<file path="src/rtl/radix4_div.sv">
// Iterative unsigned radix-4 restoring divider: Q = A / B, R = A % B.
// Retires two quotient bits per cycle; one operation in flight, gated by ready.
module radix4_div #(
  parameter int unsigned WIDTH = 32
) (
  input  logic             CLK,
  input  logic             rst,
  input  logic             valid_in,
  output logic             ready,
  input  logic [WIDTH-1:0] A,
  input  logic [WIDTH-1:0] B,
  output logic [WIDTH-1:0] Q,
  output logic [WIDTH-1:0] R,
  output logic             div_by_zero,
  output logic             valid_out
);

  if (WIDTH % 2 != 0) begin : g_width_check
    $error("radix4_div: WIDTH must be even");
  end

  localparam int unsigned CW = $clog2(WIDTH / 2 + 1);

  typedef enum logic [1:0] {IDLE, CALC, DONE} state_t;

  state_t           state;
  logic [WIDTH-1:0] b_reg;
  logic [WIDTH+1:0] b3;
  logic [WIDTH-1:0] p;
  logic [WIDTH-1:0] dvd;
  logic [WIDTH-1:0] quo;
  logic [CW-1:0]    cnt;
  logic             zero_op;

  logic [WIDTH+1:0] p_shift;
  logic [WIDTH+1:0] b1;
  logic [WIDTH+1:0] b2;
  logic [WIDTH-1:0] p_next;
  logic [1:0]       digit;
  logic [WIDTH-1:0] quo_next;

  assign ready = (state == IDLE);

  // The stored remainder stays below B, so it fits WIDTH bits; only the
  // shifted-in partial remainder P' needs the two extra bits.
  always_comb begin
    p_shift = {p, dvd[WIDTH-1:WIDTH-2]};
    b1      = {2'b00, b_reg};
    b2      = {1'b0, b_reg, 1'b0};
    digit   = 2'd0;
    p_next  = p_shift[WIDTH-1:0];
    if (p_shift >= b3) begin
      digit  = 2'd3;
      p_next = WIDTH'(p_shift - b3);
    end else if (p_shift >= b2) begin
      digit  = 2'd2;
      p_next = WIDTH'(p_shift - b2);
    end else if (p_shift >= b1) begin
      digit  = 2'd1;
      p_next = WIDTH'(p_shift - b1);
    end
    quo_next = {quo[WIDTH-3:0], digit};
  end

  always_ff @(posedge CLK or posedge rst) begin
    if (rst) begin
      state       <= IDLE;
      b_reg       <= '0;
      b3          <= '0;
      p           <= '0;
      dvd         <= '0;
      quo         <= '0;
      cnt         <= '0;
      zero_op     <= 1'b0;
      Q           <= '0;
      R           <= '0;
      div_by_zero <= 1'b0;
      valid_out   <= 1'b0;
    end else begin
      case (state)
        IDLE: begin
          valid_out <= 1'b0;
          if (valid_in) begin
            b_reg   <= B;
            b3      <= {2'b00, B} + {1'b0, B, 1'b0};
            p       <= '0;
            dvd     <= A;
            quo     <= '0;
            cnt     <= CW'(WIDTH / 2);
            zero_op <= (B == '0);
            state   <= (B == '0) ? DONE : CALC;
          end
        end
        CALC: begin
          p   <= p_next;
          dvd <= dvd << 2;
          quo <= quo_next;
          cnt <= cnt - CW'(1);
          if (cnt == CW'(1)) begin
            Q           <= quo_next;
            R           <= p_next;
            div_by_zero <= 1'b0;
            valid_out   <= 1'b1;
            state       <= DONE;
          end
        end
        DONE: begin
          // A divide-by-zero publishes its result here, one edge after acceptance;
          // a normal op already pulsed on its final CALC edge.
          if (zero_op) begin
            Q           <= '1;
            R           <= dvd;
            div_by_zero <= 1'b1;
            valid_out   <= 1'b1;
          end else begin
            valid_out   <= 1'b0;
          end
          state <= IDLE;
        end
        default: state <= IDLE;
      endcase
    end
  end

endmodule

</file>
<file path="config.mk">
export PLATFORM = asap7
export DESIGN_NAME = radix4_div
export DESIGN_NICKNAME = d
export VERILOG_FILES = /design/src/rtl/radix4_div.sv
export SDC_FILE = /design/constraint.sdc
export NUM_CORES = 1
export LEC_CHECK = 0
export ABC_AREA = 1
export BUFFER_PORTS_ARGS = -buffer_cell BUFx3_ASAP7_75t_R
export CORE_ASPECT_RATIO = 1.25
export CORE_MARGIN = 3
export CORE_UTILIZATION = 63
export CORNER = BC
export DETAILED_ROUTE_END_ITERATION = 8
export PLACE_DENSITY = 0.95
export SETUP_SLACK_MARGIN = 10.0
export SYNTH_ARGS = -nofsm -noshare
export SYNTH_HDL_FRONTEND = slang
export SYNTH_SLANG_ARGS = --single-unit
</file>
<file path="constraint.sdc">
# times in ps, capacitances in fF
create_clock -name CLK -period 537 [get_ports CLK]
set_clock_uncertainty 15 [all_clocks]
set_input_delay 53.7 -clock CLK [delete_from_list [all_inputs] [get_ports CLK]]
set_output_delay 53.7 -clock CLK [all_outputs]
set_load 1 [all_outputs]
</file>
## Word level (Yosys, flattened, before mapping)

Cells that the tools add are included.

| operators by class | value |
|---|---|
| multiply operators | 0 |
| div/mod/pow operators | 0 |
| bitwise gates (word level) | 0 |
| shift-type cells | 0 |
| equal/unequal tests | 6 |
| order comparisons | 3 |
| reductions and logical operators | 10 |
| $add $sub $neg | 5 |
| multiplexer cells | 29 |

Operator list:

| operator | number |
|---|---|
| 2-to-1 mux 32 bit | 9 |
| case mux 32 bit (2 select lines) | 4 |
| subtractor 32 bit | 3 |
| case mux 30 bit (2 select lines) | 1 |
| adder 32 x 33 -> 34 bit | 1 |
| greater-or-equal comparator 34 x 32 -> 1 bit | 1 |
| greater-or-equal comparator 34 x 33 -> 1 bit | 1 |
| greater-or-equal comparator 34 bit | 1 |
| logical NOT 32 bit | 1 |
| 2-to-1 mux 2 bit | 5 |
| case mux 5 bit (2 select lines) | 1 |
| AND reduction 2 bit | 4 |
| != test 2 bit (second input constant) | 3 |
| == test 5 x 1 -> 1 bit (second input constant) | 1 |
| 2-to-1 mux 1 bit | 5 |
| 2-to-1 mux 5 bit | 1 |
| subtractor 5 x 1 -> 5 bit (second input constant) | 1 |
| case mux 2 bit (2 select lines) | 1 |
| nonzero test 2 bit | 2 |
| case mux 1 bit (3 select lines) | 1 |
| AND reduction 3 bit | 1 |
| nonzero test 3 bit | 1 |
| == test 2 x 1 -> 1 bit (second input constant) | 1 |
| == test 2 bit (second input constant) | 1 |
| 2 further kinds | 2 |

| storage, ports and cells | value |
|---|---|
| RAM bits | 0 |
| flip-flop bits (word level) | 234 |
| word-level logic and storage cells | 65 |
| input port bits | 67 |
| memory bits (read-only) | 0 |
| bits in latches | 0 |
| memories | 0 |
| output and inout port bits | 67 |

## Logic depth before layout (Yosys ltp)

Gate-level depths: netlist of run 1.

| logic depth | value |
|---|---|
| depth after elaboration | 6 |
| gate-level depth with buffers | 17 |
| gate-level depth less buffers | 16 |

## Least setup slack after synthesis of run 1

Ideal clock, no wire load.

| timing path | value |
|---|---|
| kind | reg2reg |
| start point | register b_reg[0] |
| end point | register R[28] |
| cell stages (with the launch flop) | 18 |
| arrival | 301.9 ps |
| library setup time | 15.0 ps |
| setup slack | 205.0 ps |
| clock period less this slack | 332.0 ps |
| path buffers | 1 |
| cell sequence | DFFASRHQNx1 -> INVx1 -> NAND2x1 -> INVx1 -> FAx1 -> INVx1 -> NOR3x1 -> OAI21x1 -> OAI21x1 -> NAND2x1 -> AOI21x1 -> NOR2x2 -> BUFx6f -> AOI21x1 -> AOI21x1 -> OAI21x1 -> NOR2x1 -> OAI21x1 |

| between the ends | value |
|---|---|
| word-level cells in the longest chain between the ends | 6 |
| elaborated cells on any way between the ends | 9 |
| those cells by class | 2 x add/sub; 2 x order compare; 5 x mux |

Ends and longest elaborated chain:

| what | line | RTL |
|---|---|---|
| from (decl) | 27 | `logic [WIDTH-1:0] b_reg;` |
| from (signal assigned) | 68 | `b_reg <= '0;` |
| from (signal assigned) | 84 | `b_reg <= B;` |
| subtractor 32 bit / greater-or-equal comparator 34 x 32 -> 1 bit (equally long branches) | 60, 58 |  |
| 2-to-1 mux 32 bit | 58 | `end else if (p_shift >= b1) begin` |
| 2-to-1 mux 32 bit * | 55 | `end else if (p_shift >= b2) begin` |
| 2-to-1 mux 32 bit * | 52 | `if (p_shift >= b3) begin` |
| 2-to-1 mux 32 bit * | 99 | `if (cnt == CW'(1)) begin` |
| case mux 32 bit (2 select lines) * | 80 | `case (state)` |
| to (signal assigned) | 101 | `R <= p_next;` |
| to (signal assigned) | 112 | `R <= dvd;` |
| to (decl) | 13 | `output logic [WIDTH-1:0] R,` |

Every way passes the cells marked *; elsewhere a longest branch is shown, timed or not. The select of a mux whose other input is x is not followed.
A chain may end at the register's enable or synchronous reset.

## Worst setup path in the final report of run 1

| timing path | value |
|---|---|
| start point | register p[3] |
| end point | register R[7] |

| between the ends | value |
|---|---|
| word-level cells in the longest chain between the ends | 6 |
| elaborated cells on any way between the ends | 11 |
| those cells by class | 3 x add/sub; 3 x order compare; 5 x mux |

Ends and longest elaborated chain:

| what | line | RTL |
|---|---|---|
| from (decl) | 29 | `logic [WIDTH-1:0] p;` |
| from (signal assigned) | 95 | `p <= p_next;` |
| subtractor 32 bit / greater-or-equal comparator 34 x 32 -> 1 bit (equally long branches) | 60, 58 |  |
| 2-to-1 mux 32 bit | 58 |  |
| 2-to-1 mux 32 bit | 55 |  |
| 2-to-1 mux 32 bit * | 52 |  |
| 2-to-1 mux 32 bit * | 99 |  |
| case mux 32 bit (2 select lines) * | 80 |  |

Marked as above.

==> results of run 1 <==
==> cells by family (layout without fill, tap and decap cells) <==
family | Yosys count | count (layout)
buffers and inverters | 623 | 708
other | 1 | 233
AOI/OAI and AO/OA | 850 | 850
DFF | 233 | 233
and+or+nand+nor | 851 | 851
xor gates and xnor gates | 225 | 225
adders and majority gates | 14 | 14
==> worst max-delay path, cell delays in order (launching register included) <==
cell and delay, ps:
DFFASRHQNx1 79, INVx2 29, NAND2x1 22, AOI21x1 21, AOI21x1 18, OAI21x1 22
AOI21x1 20, OAI21x1 56, BUFx6f 41, AO21x1 25, OAI21x1 14, AOI21x1 12
OAI21x1 12
==> worst max path at each step <==
stage / startpoint / end / slack (ps) / cells after the start
after global placement: p[3] / R[2] / 135 / 12
after global routing: p[3] / R[13] / 107 / 12
final: p[3] / R[7] / 107 / 12
after floorplan: rst / Q[0] / 26 / 1
after CTS: p[3] / R[20] / 127 / 13
after detailed placement: p[3] / p[5] / 132 / 12
==> through the flow <==
stage,util [%],std cells,instance area (µm²)
after floorplan,-,3029,346
after global placement,67.1,3218,351
after detailed placement,67.2,3219,352
after CTS,68.9,3298,361
after global routing,69.0,3302,361
final,69.0,3302,361
==> layer usage <==
| layer | global-route usage [%] | vias to the layer above | part of all wire [%] |
|---|---|---|---|
| M7 | 0 | - | 0.11 |
| M2 | 24.9 | 14200 | 24 |
| M4 | 4.14 | 447 | 17 |
| M3 | 29.4 | 3271 | 52 |
| M5 | 4.57 | 8 | 6.1 |
| M6 | 0 | 4 | 0.041 |
| M1 | - | 9292 | - |
==> area by class of cell <==
type	count	area, µm²
Clock buffer	17	4.39
Clock inverter	2	0.394
Fill cell	1888	162
Inverter	470	21.0
Multi-Input combinational cell	1940	213
Sequential cell	233	88.3
Tap cell	188	5.48
Tie cell	233	10.2
Timing Repair Buffer	219	18.7
==> synthesized netlist by cell type (all sizes together) (42+ instances only) <==
cell and instances:
AO21 224, INV 470, XOR2 143, BUF 153, AND3 42, NAND2 315
AOI21 205, AND2 134, NOR2 309, XNOR2 82, DFFASRHQN 233, OAI21 227
OA21 66
==> timing repair <==
item / in CTS / in global routing
hold endpoints to repair: 57 / 4
setup buffers: 0 / 0
hold buffers: 60 / 4
==> results.yml, run 1 <==
setup_path:
  start_kind: "register"
  r2r_cells: 12
  critical_path_required_ps: 573
  timing.rr.end: "R[7]"
  rr_startpoint: "p[3]"
  crit_path_end_kind: "register"
  cp_max_fo: 30
  rrSetupSlack_ps: 107
  crit_type: "register to register"
  worstPathArrival_ps: 466
drt:
  route.m4.wl_mm: 1.69
  drc: 0
  wl_per_cell_um: 2.96
  wl_m3_mm: 5.11
  num_vias: 27200
  ant_nets: 0
  wl_m2_mm: 2.36
  routed_via_density: 8.25
  routed_wl_mm: 9.77
  dr.first_iter.drc_count: 814
  firstDrtPassIters: 6
sta:
  fin_crit_ps: 430
  fmax_mhz: 2320
  setup_viol: 0
  slew_headroom_pct: 34.1
  fin_crit_sh_pct: 80.1
  fin_hold_ws_ps: -2.89
  final.setup.tns_ps: 0
  timing.final.ws_setup_ps: 107
  final_max_slew_viol_count: 0
  hold_violations: 2
  tightest_slew_ps: 211
  grt_setup_unrepaired: "no"
placement:
  place_ws_ps: 132
  routabilityCongestion: 0.635
  place_hpwl_mm: 7.29
  port_buffers: 133
clock_tree:
  clkLatencyLatePin_ps: 65
  clock-sinks: 233
  ctsResizeCount: 0
  htreeDepth: 1
  cts_made_buffers: 12
  ctsRootBufferMaster: "BUFx8"
  cts_buffer_depth: 3
  cts_tree: "built"
  clk_pin_slew_ps: 18
logic_synthesis:
  seq_area_frac_synth_pct: 26.3
  synth_area_leaders: "DFFASRHQNx1 (26%), OAI21x1 (7.9%), NAND2x1 (7.7%)"
  ys_seq_elements: 233
  synth_cell_types: 45
  synth_compound_area_share_pct: 28.1
  synth_largest_area_cell: "DFFASRHQNx1"
  dominantRegCellSynth: "DFFASRHQNx1"
  netlist_instances: 2797
  synth_top_area_share_pct: 26.3
  synth.avg_cell_area_um2: 0.120
  synth-xor-area-share_pct: 10.8
  synth_simple_gate_area_share_pct: 23.7
  syn_area_um2: 336
  synth-adder-area-share_pct: 0.611
  ys_async_sr_fraction_pct: 100
  synth_comb_area_leader: "compound AO/OA/AOI/OAI gates"
  yosysWarnings: 1
worst_hold_path:
  hold_class: "input pin to async pin"
die:
  start_util_pct: 64.2
  core-area_um2: 524
  dieHeight_um: 31.8
  io_pins: 134
  fp.dieW_um: 26.7
  dieArea_um2: 849
  placementRows: 94
grt:
  grt_max_degree: 79
  grt_pass1_wl_mm: 14.0
  grt-ovfl-total: 0
  grt_pass1_vias: 24400
  grt_usage_pct: 13.1
final_layout:
  largest_reg_flops: 33
  mostFrequentLayoutCell: "INVx1"
  nets: 3179
  syn_to_final_growth_pct: 7.39
  top_register: "b3"
  antenna_cells: 0
  drive_gt1_share_pct: 23.3
  final_cell_mix: "INVx1 (447), NAND2x1 (295), NOR2x1 (290), DFFASRHQNx1 (233), TIEHIx1 (233)"
run_status:
  outcome: "finished, violations left"
  violations: "negative hold slack"
job:
  cap_violations: 0
Power of run 1 is left out: the tool's default activity adds up to more than one toggle a clock period on the data nets, which glitch-free logic cannot reach.
==> inputs of run 2 (changes only) <==
Settings changed: CORE_UTILIZATION 63 to 57, PLACE_DENSITY 0.95 to 0.91.
Clock period 537 ps to 350 ps, I/O delays scaled along.
==> run 2 against run 1 <==
Against the previous run: the flow finishes with violations (negative setup slack); register-to-register slack worse by 120 ps; die area rose by 8.3%; core utilization is 2.2 points lower; largest cell class unchanged; highest routed layer unchanged.
==> results.yml, run 2 (synthesis gave the netlist of run 1 again) <==
setup_path:
  r2r_cells: 7
  worstPathArrival_ps: 401
  cp_max_fo: 79
  cp_slowest_cell: "DFFASRHQNx1"
  crit_path_max_incr_delay_ps: 80
  path_cells: "INVx1 -> NOR2x1 -> AND2x2 -> NOR2x2 -> BUFx24 -> AO21x1 -> OAI21x1"
  crit_type: "register to register"
  critical_path_required_ps: 384
  timing.rr.end: "R[2]"
  rr_startpoint: "state[1]"
  start_kind: "register"
  rrSetupSlack_ps: -16
  crit_path_end_kind: "register"
run_status:
  violations: "negative setup slack"
  outcome: "finished, violations left"
drt:
  wl_m2_mm: 2.40
  routed.top_layer: "M7"
  ant_nets: 0
  route.m4.wl_mm: 1.76
  wl_m3_mm: 5.38
  dr.first_iter.drc_count: 835
  routed_wl_mm: 10.3
  drc: 0
  routed_via_density: 7.91
  wl_per_cell_um: 2.86
  firstDrtPassIters: 4
  num_vias: 28400
worst_hold_path:
  hold_path.startpoint: "B[19]"
  hold_class: "input pin to register"
  holdPathStages: 4
  hold_end: "b_reg[19]"
grt:
  grt_max_degree: 80
  grt_usage_pct: 12.6
  grt_pass1_wl_mm: 14.7
  grt-ovfl-total: 0
  grt_pass1_vias: 25400
sta:
  tightest_slew_ps: 240
  fin_crit_sh_pct: 105
  slew_headroom_pct: 25.0
  fin_hold_ws_ps: 1.50
  fmax_mhz: 2730
  grt_setup_unrepaired: "yes"
  timing.final.ws_setup_ps: -16.4
  final.setup.tns_ps: -171
  final_max_slew_viol_count: 0
  fin_crit_ps: 366
  hold_violations: 0
  setup_viol: 24
clock_tree:
  ctsRootBufferMaster: "BUFx8"
  htreeDepth: 1
  cts_tree: "built"
  clk_pin_slew_ps: 16
  cts_buffer_depth: 3
  clock-sinks: 233
  clkLatencyLatePin_ps: 67
  cts_made_buffers: 13
final_layout:
  top_register: "b3"
  postLayoutCoreUtil_pct: 66.8
  nets: 3454
  fin_area_um2: 387
  fill_cells: 2115
  largest_reg_flops: 33
  syn_to_final_growth_pct: 15.0
  mostFrequentLayoutCell: "INVx1"
  final_cell_mix: "INVx1 (447), NAND2x1 (293), NOR2x1 (288), BUFx3 (279)"
  antenna_cells: 0
  drive_gt1_share_pct: 29.7
die:
  io_pins: 134
  dieHeight_um: 33.2
  placementRows: 99
  start_util_pct: 58.1
  core-area_um2: 579
  dieArea_um2: 919
  fp.dieW_um: 27.7
placement:
  routabilityCongestion: 0.650
  placed_area_um2: 360
  place_hpwl_mm: 7.48
  port_buffers: 133
job:
  cap_violations: 0
[run 2: per-stage QoR]
| step | cells | worst slack [ps] |
|---|---|---|
| floorplan | 3029 | 18.0 |
| global placement | 3305 | 7.61 |
| detailed placement | 3305 | 2.44 |
| CTS | 3529 | 10.1 |
| global route | 3589 | 1.56 |
| finish | 3589 | -16.4 |
[run 2: per-layer routing]
metal	track usage (%)	vias to the layer above
M6	0	12
M2	23.5	14900
M5	5.13	17
M3	28.0	3172
M4	3.98	416
M1	-	9841
M7	0.403	-
[run 2: worst max path at each step]
stage	from	to	slack, ps	depth (start not counted)
4_1_cts	b_reg[10]	R[25]	10	15
3_5_place_dp	p[7]	R[25]	2	14
6_report	state[1]	R[2]	-16	7
2_1_floorplan	b_reg[0]	R[28]	18	17
5_1_grt	p[23]	p[3]	2	13
3_3_place_gp	p[7]	R[28]	8	14
[run 2: layout make-up]
type	instances	area [µm²]	share of cell area (%)
Inverter	470	21.0	5.43
Sequential cell	233	88.3	22.8
Timing Repair Buffer	493	43.1	11.1
Tie cell	233	10.2	2.64
Multi-Input combinational cell	1940	213	55.1
Clock inverter	7	1.39	0.358
Tap cell	198	5.77	1.49
Clock buffer	15	3.98	1.03
[run 2: critical path, delay by kind of cell, from the launching register on]
kind            cells  cell delay [ps]
buf+inv             2               55
simple gates        3               70
compound gates      2               54
flops               1               80
[run 2: repair_timing]
item | CTS | global route
hold buffers | 178 | 0
pin swaps | 1 | 15
gates resized for setup | 0 | 9
endpoints found under the setup margin | 36 | 59
setup buffers | 24 | 60
endpoints found under the hold margin | 134 | 0
Power of run 2 is left out for the same reason.
==> inputs of run 3 (changes only) <==
Settings changed: REMOVE_ABC_BUFFERS from default to 1.
==> run 3 against run 2 <==
Against the previous run: the run ends with negative hold slack unresolved; die area stayed put; count of clock-buffer cells in the layout shrank 1; maximum frequency increased by 5.6%; sequential share of layout area decreased by 0.11 points; worst setup slack better by 20 ps; hold slack worse by 1.7 ps.
==> results.yml, run 3 (synthesis gave the netlist of run 1 again) <==
sta:
  final_max_slew_viol_count: 0
  fin_crit_sh_pct: 99.1
  hold_violations: 1
  setup_viol: 0
  slew_headroom_pct: 41.5
  fin_crit_ps: 347
  fin_hold_ws_ps: -0.156
  tightest_slew_ps: 187
  grt_setup_unrepaired: "yes"
  fmax_mhz: 2880
drt:
  num_vias: 29500
  firstDrtPassIters: 5
  wl_m3_mm: 5.80
  dr.first_iter.drc_count: 858
  route.m4.wl_mm: 1.85
  routed_via_density: 8.18
  wl_per_cell_um: 3.03
  wl_m2_mm: 2.43
  routed_wl_mm: 10.9
  ant_nets: 0
  drc: 0
grt:
  grt_max_degree: 71
  grt-ovfl-total: 0
  grt_usage_pct: 12.6
  grt_pass1_vias: 25700
  grt_pass1_wl_mm: 14.8
clock_tree:
  clock-sinks: 233
  cts_tree: "built"
  cts_buffer_depth: 3
  ctsRootBufferMaster: "BUFx8"
  cts_made_buffers: 12
  htreeDepth: 1
  clk_pin_slew_ps: 18
  clkLatencyLatePin_ps: 66
worst_hold_path:
  hold_class: "input pin to async pin"
final_layout:
  drive_gt1_share_pct: 30.3
  top_register: "b3"
  nets: 3476
  final_cell_mix: "INVx1 (442), NAND2x1 (293), BUFx3 (290), NOR2x1 (289)"
  mostFrequentLayoutCell: "INVx1"
  final_cells: 3610
  largest_reg_flops: 33
  postLayoutCoreUtil_pct: 67.1
  antenna_cells: 0
  syn_to_final_growth_pct: 15.5
die:
  placementRows: 99
  core-area_um2: 579
  dieArea_um2: 919
  start_util_pct: 58.1
  fp.dieW_um: 27.7
  io_pins: 134
  dieHeight_um: 33.2
setup_path:
  path_cells: "BUFx3 -> XNOR2x2 -> NAND2x2 -> NOR2x2 -> NAND2x1 -> INVx1 -> NAND2x1 -> OAI21x1 -> AOI21x1 -> OAI21x1 -> BUFx6f -> BUFx6f -> AOI21x1 -> OAI21x1 -> NAND2x1 -> OAI22x1"
  worstPathArrival_ps: 388
  crit_type: "register to register"
  start_kind: "register"
  critical_path_required_ps: 391
  cp_max_fo: 26
  rrSetupSlack_ps: 3
  cp_slowest_cell: "DFFASRHQNx1"
  rr_startpoint: "b_reg[23]"
  timing.rr.end: "p[4]"
  r2r_cells: 16
  crit_path_end_kind: "register"
  crit_path_max_incr_delay_ps: 54
placement:
  routabilityCongestion: 0.609
  port_buffers: 133
  place_hpwl_mm: 7.31
  placed_cells: 3312
run_status:
  violations: "negative hold slack"
  outcome: "finished, violations left"
job:
  cap_violations: 0
-- run 3: cell types whose count changed in the layout (fill, tap and decap cells not counted), moves of 2 or more --
cell and change:
BUFx6f +17, BUFx3 +11, BUFx2 -5, INVx1 -5
INVx2 +5, INVx3 +3, INVx4 -2
-- run 3: metal layers --
layer / global-route usage, % / up-vias / part of all wire (%)
M6: 0.0198 / 10 / 0.091
M5: 5.30 / 23 / 7.5
M2: 23.3 / 15300 / 22
M1: - / 9886 / -
M3: 28.8 / 3737 / 53
M4: 3.37 / 545 / 17
M7: 0.270 / - / 0.26
-- run 3: worst max-delay path, delay by kind of cell, from the launching register on --
kind | cells | cell delay (ps)
and+or+nand+nor | 5 | 69
buffers and inverters | 4 | 75
xor gates and xnor gates | 1 | 29
DFF | 1 | 54
AOI/OAI and AO/OA | 6 | 73
-- run 3: worst max path at each step --
| stage | start | endpoint |
|---|---|---|
| 2_1_floorplan | state[1] | R[27] |
| 3_3_place_gp | p[4] | R[2] |
| 3_5_place_dp | p[19] | R[0] |
| 4_1_cts | b_reg[24] | R[0] |
| 5_1_grt | p[16] | R[20] |
| 6_report | b_reg[23] | p[4] |
-- run 3: area by class of cell --
| type | instances | area (µm²) |
|---|---|---|
| multi-input cells | 1940 | 213 |
| fillers | 1927 | 190 |
| flip-flops and latches | 233 | 88.3 |
| repair buffers | 516 | 45.7 |
| inverters | 470 | 21.0 |
| tie cells | 233 | 10.2 |
| well taps | 198 | 5.77 |
| clock buffers | 14 | 3.91 |
| clock inverters | 6 | 0.758 |
-- run 3: stage by stage --
stage / instance area [µm²] / hold WS (ps) / setup TNS, ps / worst slack, ps
6_report: 389 / -0.156 / 0 / 3.14
5_1_grt: 389 / 0.283 / -4.03 / -1.43
4_1_cts: 380 / 0.190 / 0 / 10.1
3_5_place_dp: 360 / 23.7 / 0 / 8.62
3_3_place_gp: 360 / 23.4 / 0 / 16.0
2_1_floorplan: 332 / 21.8 / -81355 / -385
-- run 3: what timing repair did --
item,4_1_cts,5_1_grt
hold endpoints to repair,119,0
gates resized for setup,0,16
pin swaps,0,26
gates cloned,0,1
setup endpoints to repair,14,54
setup buffers,31,73
hold buffers,173,0
Power of run 3 is left out for the same reason.
